**config.mk**
```make
export PLATFORM = ihp-sg13g2
export DESIGN_NAME = config_chain_loader_flat
export DESIGN_NICKNAME = d
export VERILOG_FILES = /design/src/rtl/config_chain_loader_if.sv /design/src/rtl/config_chain_loader.sv /design/src/flat_wrapper.sv
export SDC_FILE = /design/constraint.sdc
export NUM_CORES = 1
export LEC_CHECK = 0
export BUFFER_PORTS_ARGS = -buffer_cell sg13g2_buf_2
export CAP_MARGIN = 20
export CORE_UTILIZATION = 45
export DETAILED_ROUTE_END_ITERATION = 10
export PLACE_DENSITY_LB_ADDON = 0.15
export SLEW_MARGIN = 20
export SYNTH_ARGS = -nofsm -noshare
export SYNTH_HDL_FRONTEND = slang
export SYNTH_SLANG_ARGS = --single-unit
```
**constraint.sdc**
```tcl
create_clock -name clock -period 1.1 [get_ports clock]
set_input_delay 0.11 -clock clock [delete_from_list [all_inputs] [get_ports clock]]
set_output_delay 0.11 -clock clock [all_outputs]
set_load 0.1 [all_outputs]
```
**src/rtl/config_chain_loader_if.sv**
```systemverilog
// Word stream into the configuration chain loader: valid/ready handshake
// carrying one bitstream word per transfer.
interface config_chain_loader_if #(
    parameter int WORD_WIDTH = 8
);
    logic [WORD_WIDTH-1:0] in_data;
    logic                  in_valid;
    logic                  in_ready;

    modport master (
        output in_data,
        output in_valid,
        input  in_ready
    );

    modport slave (
        input  in_data,
        input  in_valid,
        output in_ready
    );
endinterface

```
**src/rtl/config_chain_loader.sv**
```systemverilog
// Serialises bitstream words LSB-first onto a fabric configuration chain and
// stops after exactly CHAIN_LENGTH bits. Define CONFIG_CHAIN_LOADER_CRC_EN to add
// a CRC-16-CCITT of the shifted bits on output crc.
module config_chain_loader #(
    parameter int WORD_WIDTH   = 8,
    parameter int CHAIN_LENGTH = 1000,
    parameter int COUNT_WIDTH  = 16,
    parameter int CLEAR_CYCLES = 2
) (
    input  logic                   clock,
    input  logic                   reset,
    input  logic                   start,
    config_chain_loader_if.slave   in_s,
    output logic                   cfg_data,
    output logic                   cfg_enable,
    output logic                   cfg_nreset,
    output logic                   busy,
    output logic                   done,
    output logic [COUNT_WIDTH-1:0] bits_loaded
`ifdef CONFIG_CHAIN_LOADER_CRC_EN
    ,
    output logic [15:0]            crc
`endif
);

    localparam int BW = $clog2(WORD_WIDTH + 1);
    localparam int CW = (CLEAR_CYCLES > 1) ? $clog2(CLEAR_CYCLES) : 1;
    localparam logic [COUNT_WIDTH-1:0] CHAIN_LEN_C = COUNT_WIDTH'(CHAIN_LENGTH);
    localparam logic [CW-1:0]          CLEAR_LAST  = CW'(CLEAR_CYCLES - 1);

    typedef enum logic [2:0] {
        IDLE  = 3'd0,
        CLEAR = 3'd1,
        LOAD  = 3'd2,
        SHIFT = 3'd3,
        DONE  = 3'd4
    } state_t;

    state_t                 state_q, state_d;
    logic                   in_ready_q, in_ready_d;
    logic                   cfg_data_q, cfg_data_d;
    logic                   cfg_enable_q, cfg_enable_d;
    logic                   cfg_nreset_q, cfg_nreset_d;
    logic                   busy_q, busy_d;
    logic                   done_q, done_d;
    logic [COUNT_WIDTH-1:0] bits_q, bits_d;
    logic [WORD_WIDTH-1:0]  shreg_q, shreg_d;
    logic [BW-1:0]          rem_q, rem_d;
    logic [CW-1:0]          clr_q, clr_d;

    // Bits to take from the next word: a full word, or whatever remains of the chain.
    function automatic logic [BW-1:0] word_bits(input logic [COUNT_WIDTH-1:0] loaded);
        logic [COUNT_WIDTH-1:0] left;
        left = CHAIN_LEN_C - loaded;
        if (left >= COUNT_WIDTH'(WORD_WIDTH)) begin
            return BW'(WORD_WIDTH);
        end
        return BW'(left);
    endfunction

    always_ff @(posedge clock) begin
        if (reset) begin
            state_q      <= IDLE;
            in_ready_q   <= 1'b0;
            cfg_data_q   <= 1'b0;
            cfg_enable_q <= 1'b0;
            cfg_nreset_q <= 1'b1;
            busy_q       <= 1'b0;
            done_q       <= 1'b0;
            bits_q       <= '0;
            shreg_q      <= '0;
            rem_q        <= '0;
            clr_q        <= '0;
        end else begin
            state_q      <= state_d;
            in_ready_q   <= in_ready_d;
            cfg_data_q   <= cfg_data_d;
            cfg_enable_q <= cfg_enable_d;
            cfg_nreset_q <= cfg_nreset_d;
            busy_q       <= busy_d;
            done_q       <= done_d;
            bits_q       <= bits_d;
            shreg_q      <= shreg_d;
            rem_q        <= rem_d;
            clr_q        <= clr_d;
        end
    end

    // Outputs are registered, so each branch sets the values for the cycle it enters.
    always_comb begin
        state_d      = state_q;
        in_ready_d   = in_ready_q;
        cfg_data_d   = 1'b0;
        cfg_enable_d = 1'b0;
        cfg_nreset_d = cfg_nreset_q;
        busy_d       = busy_q;
        done_d       = done_q;
        bits_d       = cfg_enable_q ? bits_q + COUNT_WIDTH'(1) : bits_q;
        shreg_d      = shreg_q;
        rem_d        = rem_q;
        clr_d        = clr_q;

        case (state_q)
            IDLE, DONE: begin
                in_ready_d = 1'b0;
                busy_d     = 1'b0;
                if (start) begin
                    state_d      = CLEAR;
                    cfg_nreset_d = 1'b0;
                    busy_d       = 1'b1;
                    done_d       = 1'b0;
                    bits_d       = '0;
                    clr_d        = '0;
                    rem_d        = '0;
                end
            end

            CLEAR: begin
                if (clr_q == CLEAR_LAST) begin
                    state_d      = LOAD;
                    cfg_nreset_d = 1'b1;
                    in_ready_d   = 1'b1;
                end else begin
                    clr_d = clr_q + CW'(1);
                end
            end

            LOAD: begin
                if (in_s.in_valid && in_ready_q) begin
                    state_d      = SHIFT;
                    in_ready_d   = 1'b0;
                    cfg_enable_d = 1'b1;
                    cfg_data_d   = in_s.in_data[0];
                    shreg_d      = in_s.in_data >> 1;
                    rem_d        = word_bits(bits_q) - BW'(1);
                end
            end

            SHIFT: begin
                if (rem_q != '0) begin
                    cfg_enable_d = 1'b1;
                    cfg_data_d   = shreg_q[0];
                    shreg_d      = shreg_q >> 1;
                    rem_d        = rem_q - BW'(1);
                end else if (bits_q + COUNT_WIDTH'(1) == CHAIN_LEN_C) begin
                    state_d = DONE;
                    busy_d  = 1'b0;
                    done_d  = 1'b1;
                    shreg_d = '0;
                end else begin
                    state_d    = LOAD;
                    in_ready_d = 1'b1;
                end
            end

            default: begin
                state_d      = IDLE;
                in_ready_d   = 1'b0;
                cfg_nreset_d = 1'b1;
                busy_d       = 1'b0;
            end
        endcase
    end

`ifdef CONFIG_CHAIN_LOADER_CRC_EN
    logic [15:0] crc_q, crc_d;
    logic        crc_fb;
    logic        enter_clear;

    assign enter_clear = start && ((state_q == IDLE) || (state_q == DONE));
    assign crc_fb      = crc_q[15] ^ cfg_data_q;

    // Bit-serial CCITT update on exactly the bits the chain sees.
    always_comb begin
        crc_d = crc_q;
        if (enter_clear) begin
            crc_d = 16'hFFFF;
        end else if (cfg_enable_q) begin
            crc_d = {crc_q[14:0], 1'b0} ^ (crc_fb ? 16'h1021 : 16'h0000);
        end
    end

    always_ff @(posedge clock) begin
        if (reset) begin
            crc_q <= 16'hFFFF;
        end else begin
            crc_q <= crc_d;
        end
    end

    assign crc = crc_q;
`endif

    assign in_s.in_ready = in_ready_q;
    assign cfg_data      = cfg_data_q;
    assign cfg_enable    = cfg_enable_q;
    assign cfg_nreset    = cfg_nreset_q;
    assign busy          = busy_q;
    assign done          = done_q;
    assign bits_loaded   = bits_q;

endmodule
```
**src/flat_wrapper.sv**
```systemverilog
// flat-port wrapper written by rule: the top's interface ports become plain ports
module config_chain_loader_flat 
#(
    parameter int WORD_WIDTH   = 8,
    parameter int CHAIN_LENGTH = 1000,
    parameter int COUNT_WIDTH  = 16,
    parameter int CLEAR_CYCLES = 2
)
  (clock, reset, start, cfg_data, cfg_enable, cfg_nreset, busy, done, bits_loaded, in_s_in_data, in_s_in_valid, in_s_in_ready);
  config_chain_loader_if #(.WORD_WIDTH(WORD_WIDTH)) in_s_i ();
  input  logic clock;
  input  logic reset;
  input  logic start;
  output logic cfg_data;
  output logic cfg_enable;
  output logic cfg_nreset;
  output logic busy;
  output logic done;
  output logic [COUNT_WIDTH-1:0] bits_loaded;
  input wire logic [$bits(in_s_i.in_data)-1:0] in_s_in_data;
  input wire logic [$bits(in_s_i.in_valid)-1:0] in_s_in_valid;
  output wire logic [$bits(in_s_i.in_ready)-1:0] in_s_in_ready;
  assign in_s_i.in_data = in_s_in_data;
  assign in_s_i.in_valid = in_s_in_valid;
  assign in_s_in_ready = in_s_i.in_ready;
  config_chain_loader #(.WORD_WIDTH(WORD_WIDTH), .CHAIN_LENGTH(CHAIN_LENGTH), .COUNT_WIDTH(COUNT_WIDTH), .CLEAR_CYCLES(CLEAR_CYCLES)) u_core (.clock(clock), .reset(reset), .start(start), .in_s(in_s_i), .cfg_data(cfg_data), .cfg_enable(cfg_enable), .cfg_nreset(cfg_nreset), .busy(busy), .done(done), .bits_loaded(bits_loaded));
endmodule
```
==> results.json, run 1 <==
{
  "outcome": "finished with violations",
  "violations": "setup timing",
  "hold_viol_final": 0,
  "cts_tree": "built",
  "internal_power_uw": 2280,
  "drv_fanout": 0,
  "n_tap_cell": 0,
  "die_y_um": 128,
  "ant_nets": 0,
  "initial_core_util_pct": 46.1,
  "drive_above_1_share_pct": 22.5,
  "seq_area_mm2": 0.00185,
  "fmax_ghz": 0.892,
  "switchingPower_uw": 499,
  "cp_num_buf_inv": 1,
  "htree_levels": 3,
  "clockRootBuffer": "buf_4",
  "die_w_um": 128,
  "post_synth_inst_count": 258,
  "gp_congestion": 0.483,
  "max_stage_delay_ns": 0.21,
  "cp.required_ns": 1.21,
  "tightest_slew_ns": 0.218,
  "path_common_cell": "o21ai_1",
  "start_kind": "flop",
  "finalSetupViolations": 8,
  "ys_seq_area_share_pct": 47.1,
  "max_slew_margin_pct": 91.3,
  "layoutNonFillerInstCount": 404,
  "finalWorstSetupSlack_ns": -0.0210,
  "max_cap_violations": 0,
  "grt_first_pass_wirelength_um": 12700,
  "grtUsagemetal4_pct": 0,
  "nNetsFinal": 412,
  "setup_tns_ns": -0.0823,
  "grt_antenna_before_repair": 0,
  "coreArea_mm2": 0.00836,
  "vias_per_cell": 5.30,
  "clk_path_buf_depth": 2,
  "drc_errors": 0,
  "ir_worst_vdd_mv": 3.44,
  "postSynthAreaPerCell_um2": 14.9,
  "place.port_buffers": 33,
  "fin_total_pwr_uw": 2780,
  "clock_latency_ns": 0.23,
  "power_density_mw_per_mm2": 529,
  "num_vias": 2141,
  "arrival_ns": 1.23,
  "nFillCells": 456,
  "rows": 24,
  "path_cells": "nand4_1, or4_1, or2_1, o21ai_1, buf_8, o21ai_1",
  "numCtsBuffers": 9,
  "p_clk_share_pct": 24.2,
  "p_sw_share_pct": 18.0,
  "cp_slowest_cell": "or4_1",
  "drt_iter0_drc": 143,
  "syn_area_mm2": 0.00385,
  "p_leak_uw": 0.218,
  "cts.reportedPaths.clkPinSlew_ns": 0.04,
  "cp-end-kind": "flop",
  "wl_um": 7910,
  "yosys_warnings": 1,
  "critical_path_class": "reg -> reg",
  "grt_pass1_vias": 2144,
  "grtUsagemetal3_pct": 11.0,
  "power_frac_comb_pct": 8.7,
  "routedWlPerCell_um": 19.6,
  "hold_path.class": "in -> reg",
  "overflow": 0,
  "die-area_mm2": 0.0163,
  "synth_cell_types": 27,
  "dp_hpwl_um": 6080,
  "p_seq_share_pct": 67.2,
  "pin_count": 34,
  "detailed_place.area_mm2": 0.00490,
  "fin_crit_sh_pct": 102,
  "grt_max_degree": 9,
  "dpl.cell_count": 381,
  "skew_ns": 0.00534,
  "first_pass_iters": 4,
  "multi_input_area_mm2": 0.00193,
  "clock-sinks": 37,
  "rsz0062_at_grt": "true",
  "synth_seq_cells": 37,
  "use_metal2_pct": 17.8,
  "syn2layout_area_growth_pct": 36.4,
  "final_area_mm2": 0.00525,
  "grt_usage_pct": 7.00,
  "layout_min_cycle_time_ns": 1.12,
  "final_max_slew_viol_count": 0,
  "critPathMaxFanout": 7,
  "busiest_layer": "Metal2",
  "cp_top_family": "simple AND/OR/NAND/NOR gates",
  "antennaDiodeCount": 0
}
per-layer routing:
layer,part of all wire [%],wire (µm)
Metal2,56,4430
Metal3,43,3370
Metal5,0,0
Metal4,1.4,107
logic make-up after synthesis:
kind of cell / count (synthesis) / share of synthesized area [%]
simple gates: 118 / 26.7
compound gates: 58 / 15.3
flops: 37 / 47.1
buf+inv: 27 / 4.29
other cells: 1 / 0.188
mux: 1 / 0.471
xor+xnor: 16 / 6.03
repair_timing:
item,CTS,global route
pin swaps,5,20
hold buffers,0,0
endpoints found under the setup margin,16,26
setup buffers,4,5
resized for setup,6,13
cell type report:
type                            count  share of cell area, %
Sequential cell                    37                   35.2
Multi-Input combinational cell    193                   36.7
Tie cell                           37                   5.11
Timing Repair Buffer              104                   17.9
Clock inverter                      3                  0.311
Clock buffer                       12                   2.90
Inverter                           18                   1.87
per-stage QoR:
step	utilization [%]	hold WS (ns)	worst slack, ns
after floorplan	-	0.224	-0.254
after detailed placement	58.6	0.289	-0.0402
final	62.8	0.0668	-0.0210
after global routing	62.8	0.0556	-0.108
after CTS	61.6	0.0554	-0.0247
after global placement	58.6	0.291	-0.00144
worst register-to-register path: stages, from the launching register on:
cell and delay (ns):
dfrbpq_2 0.19, nand4_1 0.15, or4_1 0.21, or2_1 0.13, o21ai_1 0.14, buf_8 0.12, o21ai_1 0.06
path summary, 6_finish.rpt:
path | endpoint | slack (ns) | startpoint | cells past startpoint
setup / recovery | u_core.shreg_q[3] | -0.02 | u_core.bits_loaded[6] | 6
hold / removal | u_core.cfg_data | 0.07 | in_s_in_data[0] | 3
setup reg to reg | u_core.shreg_q[3] | -0.02 | u_core.bits_loaded[6] | 6
hold reg to reg | u_core.done | 0.30 | u_core.done | 2
Yosys cell counts:
cell      count  area, µm²
nor4_1        4       43.5
a21o_1        6       76.2
nor3_1        9       81.6
nand2_1      23        167
buf_2         1       9.07
mux2_1        1       18.1
a221oi_1      4       58.1
nor2b_1       4       36.3
nand3_1      10       90.7
a21oi_1      10       90.7
and3_1        1       12.7
or4_1         3       43.5
nor2_1       37        269
dfrbpq_1     37       1810
and4_1        2       29.0
buf_1         8       58.1
or2_1         3       27.2
o21ai_1      27        245
and2_1        5       45.4
nand2b_1      6       54.4
inv_1        18       98.0
nand4_1       7       76.2
xor2_1        9        131
xnor2_1       7        102
a22oi_1      11        119
nand3b_1      4       50.8
tiehi         1       7.26
flip-flops by register name, indices dropped and copies added, names as in the netlist:
register              flops
u_core.cfg_data           1
u_core.state_q            3
u_core.rem_q              4
u_core.cfg_enable         1
u_core.clr_q              1
u_core.cfg_nreset         1
u_core.shreg_q            7
u_core.done               1
u_core.busy               1
u_core.bits_loaded       16
u_core.in_s.in_ready      1
cells in the final DEF, fill, tap and decap left out, types with 2 or more instances in the layout:
cell type | synthesis | routed
a21o_1 | 6 | 6
a21oi_1 | 10 | 10
a221oi_1 | 4 | 4
a22oi_1 | 11 | 11
and2_1 | 5 | 4
and4_1 | 2 | 2
buf_1 | 8 | 54
buf_2 | 1 | 43
buf_4 | 0 | 15
buf_8 | 0 | 4
dfrbpq_1 | 37 | 17
dfrbpq_2 | 0 | 20
inv_1 | 18 | 21
nand2_1 | 23 | 23
nand2b_1 | 6 | 6
nand3_1 | 10 | 10
nand3b_1 | 4 | 4
nand4_1 | 7 | 7
nor2_1 | 37 | 36
nor2b_1 | 4 | 3
nor3_1 | 9 | 5
nor3_2 | 0 | 4
nor4_1 | 4 | 2
nor4_2 | 0 | 2
o21ai_1 | 27 | 27
or2_1 | 3 | 3
or4_1 | 3 | 3
tiehi | 1 | 37
xnor2_1 | 7 | 7
xor2_1 | 9 | 9
power groups by stage:
stage | clock network [µW] | registers (µW) | logic [µW]
floorplan | 0 | 1910 | 118
global placement | 0 | 1890 | 231
detailed placement | 0 | 1890 | 232
CTS | 697 | 1860 | 235
global route | 757 | 1860 | 267
finish | 671 | 1870 | 241
Note: power is estimated with default switching activity, not from simulation.
==> run 2, diff against run 1 <==
- CORE_UTILIZATION: 45 -> 40
==> run 2 against run 1 <==
Against the previous run: the run still ends with setup timing unresolved; cell area shrank 0.31%; non-clock buffer count grew 2; hold slack lost 0.015 ns; critical endpoint is now u_core.shreg_q[4]; via count is essentially flat; register-to-register slack lost 0.03 ns; total power shrank 0.51%; maximum frequency shrank 2.9%; sequential power is essentially flat; clock skew is essentially flat; combinational power grew 2%; routed wire length grew 0.96%.
==> results.json, run 2 (synthesized netlist as in run 1, its figures left out) <==
{
  "wl_um": 7990,
  "final_common_cell": "buf_1",
  "cts_tree": "built",
  "numCtsBuffers": 9,
  "clockRootBuffer": "buf_4",
  "rsz0062_at_grt": "true",
  "hold_path.class": "in -> reg",
  "n_tap_cell": 0,
  "ctsHoldBuffers": 0,
  "drive_above_1_share_pct": 23.2,
  "mostFrequentLayoutCells": "buf_1 (56), buf_2 (49), tiehi (37), nor2_1 (35), o21ai_1 (27)",
  "drc_errors": 0,
  "initial_core_util_pct": 41.8,
  "path_common_cell": "o21ai_1",
  "grt_max_degree": 9,
  "num_vias": 2139,
  "largest_reg_flops": 16,
  "nNetsFinal": 414,
  "path_cells": "nand4_1, or4_1, or2_1, o21ai_1, buf_8, o21ai_1",
  "syn2layout_area_growth_pct": 35.9,
  "htree_levels": 3,
  "ant_nets": 0,
  "r2r_slack_ns": -0.05,
  "fmax_ghz": 0.867,
  "coreArea_mm2": 0.00921,
  "hold_viol_final": 0,
  "violations": "setup timing",
  "gp_congestion": 0.476,
  "layout_min_cycle_time_ns": 1.15,
  "place.port_buffers": 33,
  "die_y_um": 133,
  "routedWlPerCell_um": 19.7,
  "hold_slack_ns": 0.0522,
  "overflow": 0,
  "dpl.cell_count": 381,
  "reg2reg_from": "u_core.bits_loaded[7]",
  "arrival_ns": 1.26,
  "first_pass_iters": 4,
  "fin_crit_sh_pct": 105,
  "cp.required_ns": 1.20,
  "cts.reportedPaths.clkPinSlew_ns": 0.04,
  "ir_worst_vdd_mv": 4.41,
  "skew_ns": 0.00572,
  "power_density_mw_per_mm2": 528,
  "cp_slowest_cell": "or4_1",
  "detailed_place.area_mm2": 0.00490,
  "antennaDiodeCount": 0,
  "grt_first_pass_wirelength_um": 12400,
  "max_cap_violations": 0,
  "layoutNonFillerInstCount": 405,
  "outcome": "finished with violations",
  "final_max_slew_viol_count": 0,
  "clk_path_buf_depth": 2,
  "grt_pass1_vias": 2142,
  "finalWorstSetupSlack_ns": -0.0541,
  "max_slew_margin_pct": 90.7,
  "grt_antenna_before_repair": 0,
  "rows": 25,
  "grt_usage_pct": 6.19,
  "crit_end": "u_core.shreg_q[4]",
  "drv_fanout": 0,
  "critical_path_class": "reg -> reg",
  "worstSetupStartpoint": "u_core.bits_loaded[7]",
  "die-area_mm2": 0.0177,
  "tightest_slew_ns": 0.234,
  "critPathMaxFanout": 7,
  "post-route-util_pct": 56.9,
  "setup_tns_ns": -0.504,
  "drt_iter0_drc": 134,
  "start_kind": "flop",
  "clock-sinks": 37,
  "p_leak_uw": 0.267,
  "die_w_um": 133,
  "pin_count": 34,
  "cp-end-kind": "flop",
  "worst-r2r-cell-count": 6,
  "dp_hpwl_um": 6140,
  "max_stage_delay_ns": 0.23,
  "clock_latency_ns": 0.22,
  "rr_endpoint": "u_core.shreg_q[4]",
  "final_area_mm2": 0.00524,
  "vias_per_cell": 5.28,
  "finalSetupViolations": 16
}
[run 2: worst min-delay path by stage]
stage                    startpoint         endpoint  slack [ns]  cells past startpoint
floorplan           in_s_in_data[0]  u_core.cfg_data        0.22                      2
global placement              reset     u_core.clr_q        0.29                      2
detailed placement            reset     u_core.clr_q        0.29                      2
CTS                           reset     u_core.clr_q        0.04                      2
global route                  reset     u_core.clr_q        0.04                      2
finish                        reset     u_core.clr_q        0.05                      2
[run 2: per-layer routing]
layer / routed length, µm / track usage [%] / up-vias
Metal5: 0 / 0 / -
Metal4: 192 / 0 / 0
Metal3: 3390 / 9.66 / 44
Metal2: 4400 / 15.9 / 912
Metal1: - / - / 1183
[run 2: metrics by stage]
stage	setup slack [ns]	total power, µW
after floorplan	-0.254	2030
after global placement	-0.0136	2120
after detailed placement	-0.0479	2120
after CTS	-0.0242	2780
after global routing	-0.131	2860
final	-0.0541	2760
[run 2: repair_timing]
item / CTS / global route
pin swaps: 5 / 25
setup endpoints to repair: 17 / 32
endpoints found under the hold margin: 0 / 0
resized for setup: 4 / 17
setup buffers: 2 / 8
[run 2: worst max-delay path, delay by kind of cell, from the launching register on]
kind	cells	cell delay, ns
and+or+nand+nor	3	0.54
DFF	1	0.19
AOI/OAI and AO/OA	2	0.20
buffers and inverters	1	0.12
[run 2: where the power goes]
part           switching, µW  internal (µW)
Clock                    325            328
Combinational            154           91.1
Sequential              15.9           1850
Total                    495           2270
[run 2: area by class of cell]
type	count	area [µm²]
Multi-Input combinational cell	193	1950
Fill cell	539	3970
Timing Repair Buffer	106	907
Tie cell	37	269
Clock inverter	3	16.3
Clock buffer	11	145
Inverter	18	99.8
Sequential cell	37	1850
==> run 3, diff against run 2 <==
- clock period: 1.1 -> 1.3 ns (I/O delays scaled with it)
==> run 3 against run 2 <==
Against the previous run: setup slack better by 0.11 ns; critical path type unchanged; sequential power is 15% lower; largest cell class unchanged; cell area shrank 10%; count of clock-buffer cells in the layout is 1 higher; the flow now finishes without violations; largest power group unchanged; non-clock buffer count decreased by 53; first-iteration DRC count grew 25%; clock power decreased by 15%; global-route usage decreased by 0.24 points.
==> results.json, run 3 (synthesized netlist as in run 1, its figures left out) <==
{
  "internal_power_uw": 1910,
  "final_area_mm2": 0.00471,
  "vias_per_cell": 5.50,
  "pin_count": 34,
  "die_y_um": 133,
  "power_frac_comb_pct": 7.8,
  "layoutNonFillerInstCount": 353,
  "grt_antenna_before_repair": 0,
  "p_sw_share_pct": 17.4,
  "ant_nets": 0,
  "holdPathEnd": "u_core.cfg_data",
  "hold_viol_final": 0,
  "whs_path_depth": 3,
  "post-route-util_pct": 51.2,
  "tightest_slew_ns": 0.326,
  "n_tap_cell": 0,
  "nNetsFinal": 361,
  "critical_path_class": "reg -> reg",
  "cp-end-kind": "flop",
  "antennaDiodeCount": 0,
  "p_leak_uw": 0.294,
  "p_clk_share_pct": 24.0,
  "critPathMaxFanout": 7,
  "wl_um": 7300,
  "rsz0062_at_grt": "false",
  "clk_path_buf_depth": 2,
  "grt_usage_pct": 5.96,
  "hold_start": "in_s_in_data[0]",
  "max_slew_margin_pct": 87.0,
  "final_max_slew_viol_count": 0,
  "power_density_mw_per_mm2": 490,
  "metal2Wirelength_um": 3990,
  "hold_path.class": "in -> reg",
  "grt_max_degree": 9,
  "fin_crit_sh_pct": 95.5,
  "layout_min_cycle_time_ns": 1.24,
  "ir_worst_vdd_mv": 3.48,
  "rr_endpoint": "u_core.shreg_q[4]",
  "finalSetupViolations": 0,
  "post-cts-setup-buffers": 0,
  "pre_cts_ws_ns": 0.0976,
  "arrival_ns": 1.35,
  "cts.reportedPaths.clkPinSlew_ns": 0.04,
  "worst-r2r-cell-count": 6,
  "grt_first_pass_wirelength_um": 12000,
  "path_cells": "nand4_1, or4_1, or2_1, o21ai_1, buf_2, o21ai_1",
  "start_kind": "flop",
  "gp_congestion": 0.474,
  "drc_errors": 0,
  "initial_core_util_pct": 41.8,
  "fmax_ghz": 0.805,
  "drive_above_1_share_pct": 18.4,
  "drv_fanout": 0,
  "r2r_slack_ns": 0.06,
  "num_vias": 1942,
  "skew_ns": 0.00669,
  "max_cap_violations": 0,
  "grt_pass1_vias": 1993,
  "seq_area_mm2": 0.00184,
  "final_common_cell": "buf_2",
  "clock_latency_ns": 0.23,
  "detailed_place.area_mm2": 0.00453,
  "dr_wl_metal4_um": 18,
  "die-area_mm2": 0.0177,
  "cp_slowest_cell": "or4_1",
  "numCtsBuffers": 9,
  "first_pass_iters": 4,
  "cts_tree": "built",
  "max_stage_delay_ns": 0.27,
  "syn2layout_area_growth_pct": 22.3,
  "multi_input_area_mm2": 0.00188,
  "rows": 25,
  "reg2reg_from": "u_core.bits_loaded[6]",
  "outcome": "finished, final reports clean",
  "coreArea_mm2": 0.00921,
  "htree_levels": 3,
  "cp.required_ns": 1.41,
  "nFillCells": 568,
  "drt_iter0_drc": 168,
  "clockRootBuffer": "buf_4",
  "route.metal3.wl_um": 3280,
  "mostFrequentLayoutCells": "buf_2 (38), nor2_1 (37), tiehi (37), o21ai_1 (27), nand2_1 (23)",
  "clock-sinks": 37,
  "path_common_cell": "o21ai_1",
  "finalWorstSetupSlack_ns": 0.0579,
  "routedWlPerCell_um": 20.7,
  "overflow": 0,
  "dpl.cell_count": 338,
  "p_seq_share_pct": 68.2,
  "place.port_buffers": 33,
  "die_w_um": 133,
  "dp_hpwl_um": 5710,
  "switchingPower_uw": 402,
  "largest_reg_flops": 16,
  "routed.top_layer": "Metal4"
}
==> run 3: cell count changes in the layout (fill, tap and decap cells not counted), sizes merged <==
cell  change
buf      -52
==> run 3: through the flow <==
step | hold WS, ns | total power (µW) | TNS, ns
floorplan | 0.244 | 1720 | -0.381
global placement | 0.293 | 1770 | 0
detailed placement | 0.296 | 1770 | 0
CTS | 0.0735 | 2340 | 0
global route | 0.0771 | 2420 | 0
finish | 0.0850 | 2310 | 0
==> run 3: layout make-up <==
class / instances / area share [%]
sequential: 37 / 39.1
clock inverter: 3 / 0.347
timing repair buffer: 53 / 9.63
clock buffer: 12 / 3.24
inverter: 18 / 2.08
tie: 37 / 5.70
multi-input combinational: 193 / 39.9
==> run 3: how the worst max path moves through the flow <==
stage | from | to | slack, ns | depth (start not counted)
finish | u_core.bits_loaded[6] | u_core.shreg_q[4] | 0.06 | 6
global route | u_core.bits_loaded[6] | u_core.rem_q[0] | 0.0009 | 5
CTS | u_core.bits_loaded[6] | u_core.shreg_q[4] | 0.08 | 6
detailed placement | u_core.bits_loaded[6] | u_core.shreg_q[4] | 0.1 | 6
global placement | u_core.bits_loaded[6] | u_core.shreg_q[4] | 0.13 | 6
floorplan | u_core.bits_loaded[6] | u_core.shreg_q[0] | -0.05 | 5
==> run 3: per-layer routing <==
| metal | GRT usage, % | vias up |
|---|---|---|
| Metal1 | - | 1069 |
| Metal2 | 14.8 | 865 |
| Metal3 | 9.66 | 8 |
| Metal4 | 0 | 0 |
| Metal5 | 0 | - |
==> run 3: what timing repair did <==
item,4_1_cts,5_1_grt
hold buffers,0,0
resized for setup,0,1
setup endpoints to repair,0,1
==> run 3: critical path: cells and delay by family, from the launching register on <==
family / cells / cell delay [ns]
and+or+nand+nor: 3 / 0.58
DFF: 1 / 0.22
AOI/OAI and AO/OA: 2 / 0.17
buffers and inverters: 1 / 0.15
==> run 3: power by group through the flow <==
stage	sequential, µW	combinational, µW	clock (µW)
2_1_floorplan	1620	100	0
3_3_place_gp	1590	180	0
3_5_place_dp	1600	178	0
4_1_cts	1580	179	586
5_1_grt	1580	201	639
6_report	1580	180	554
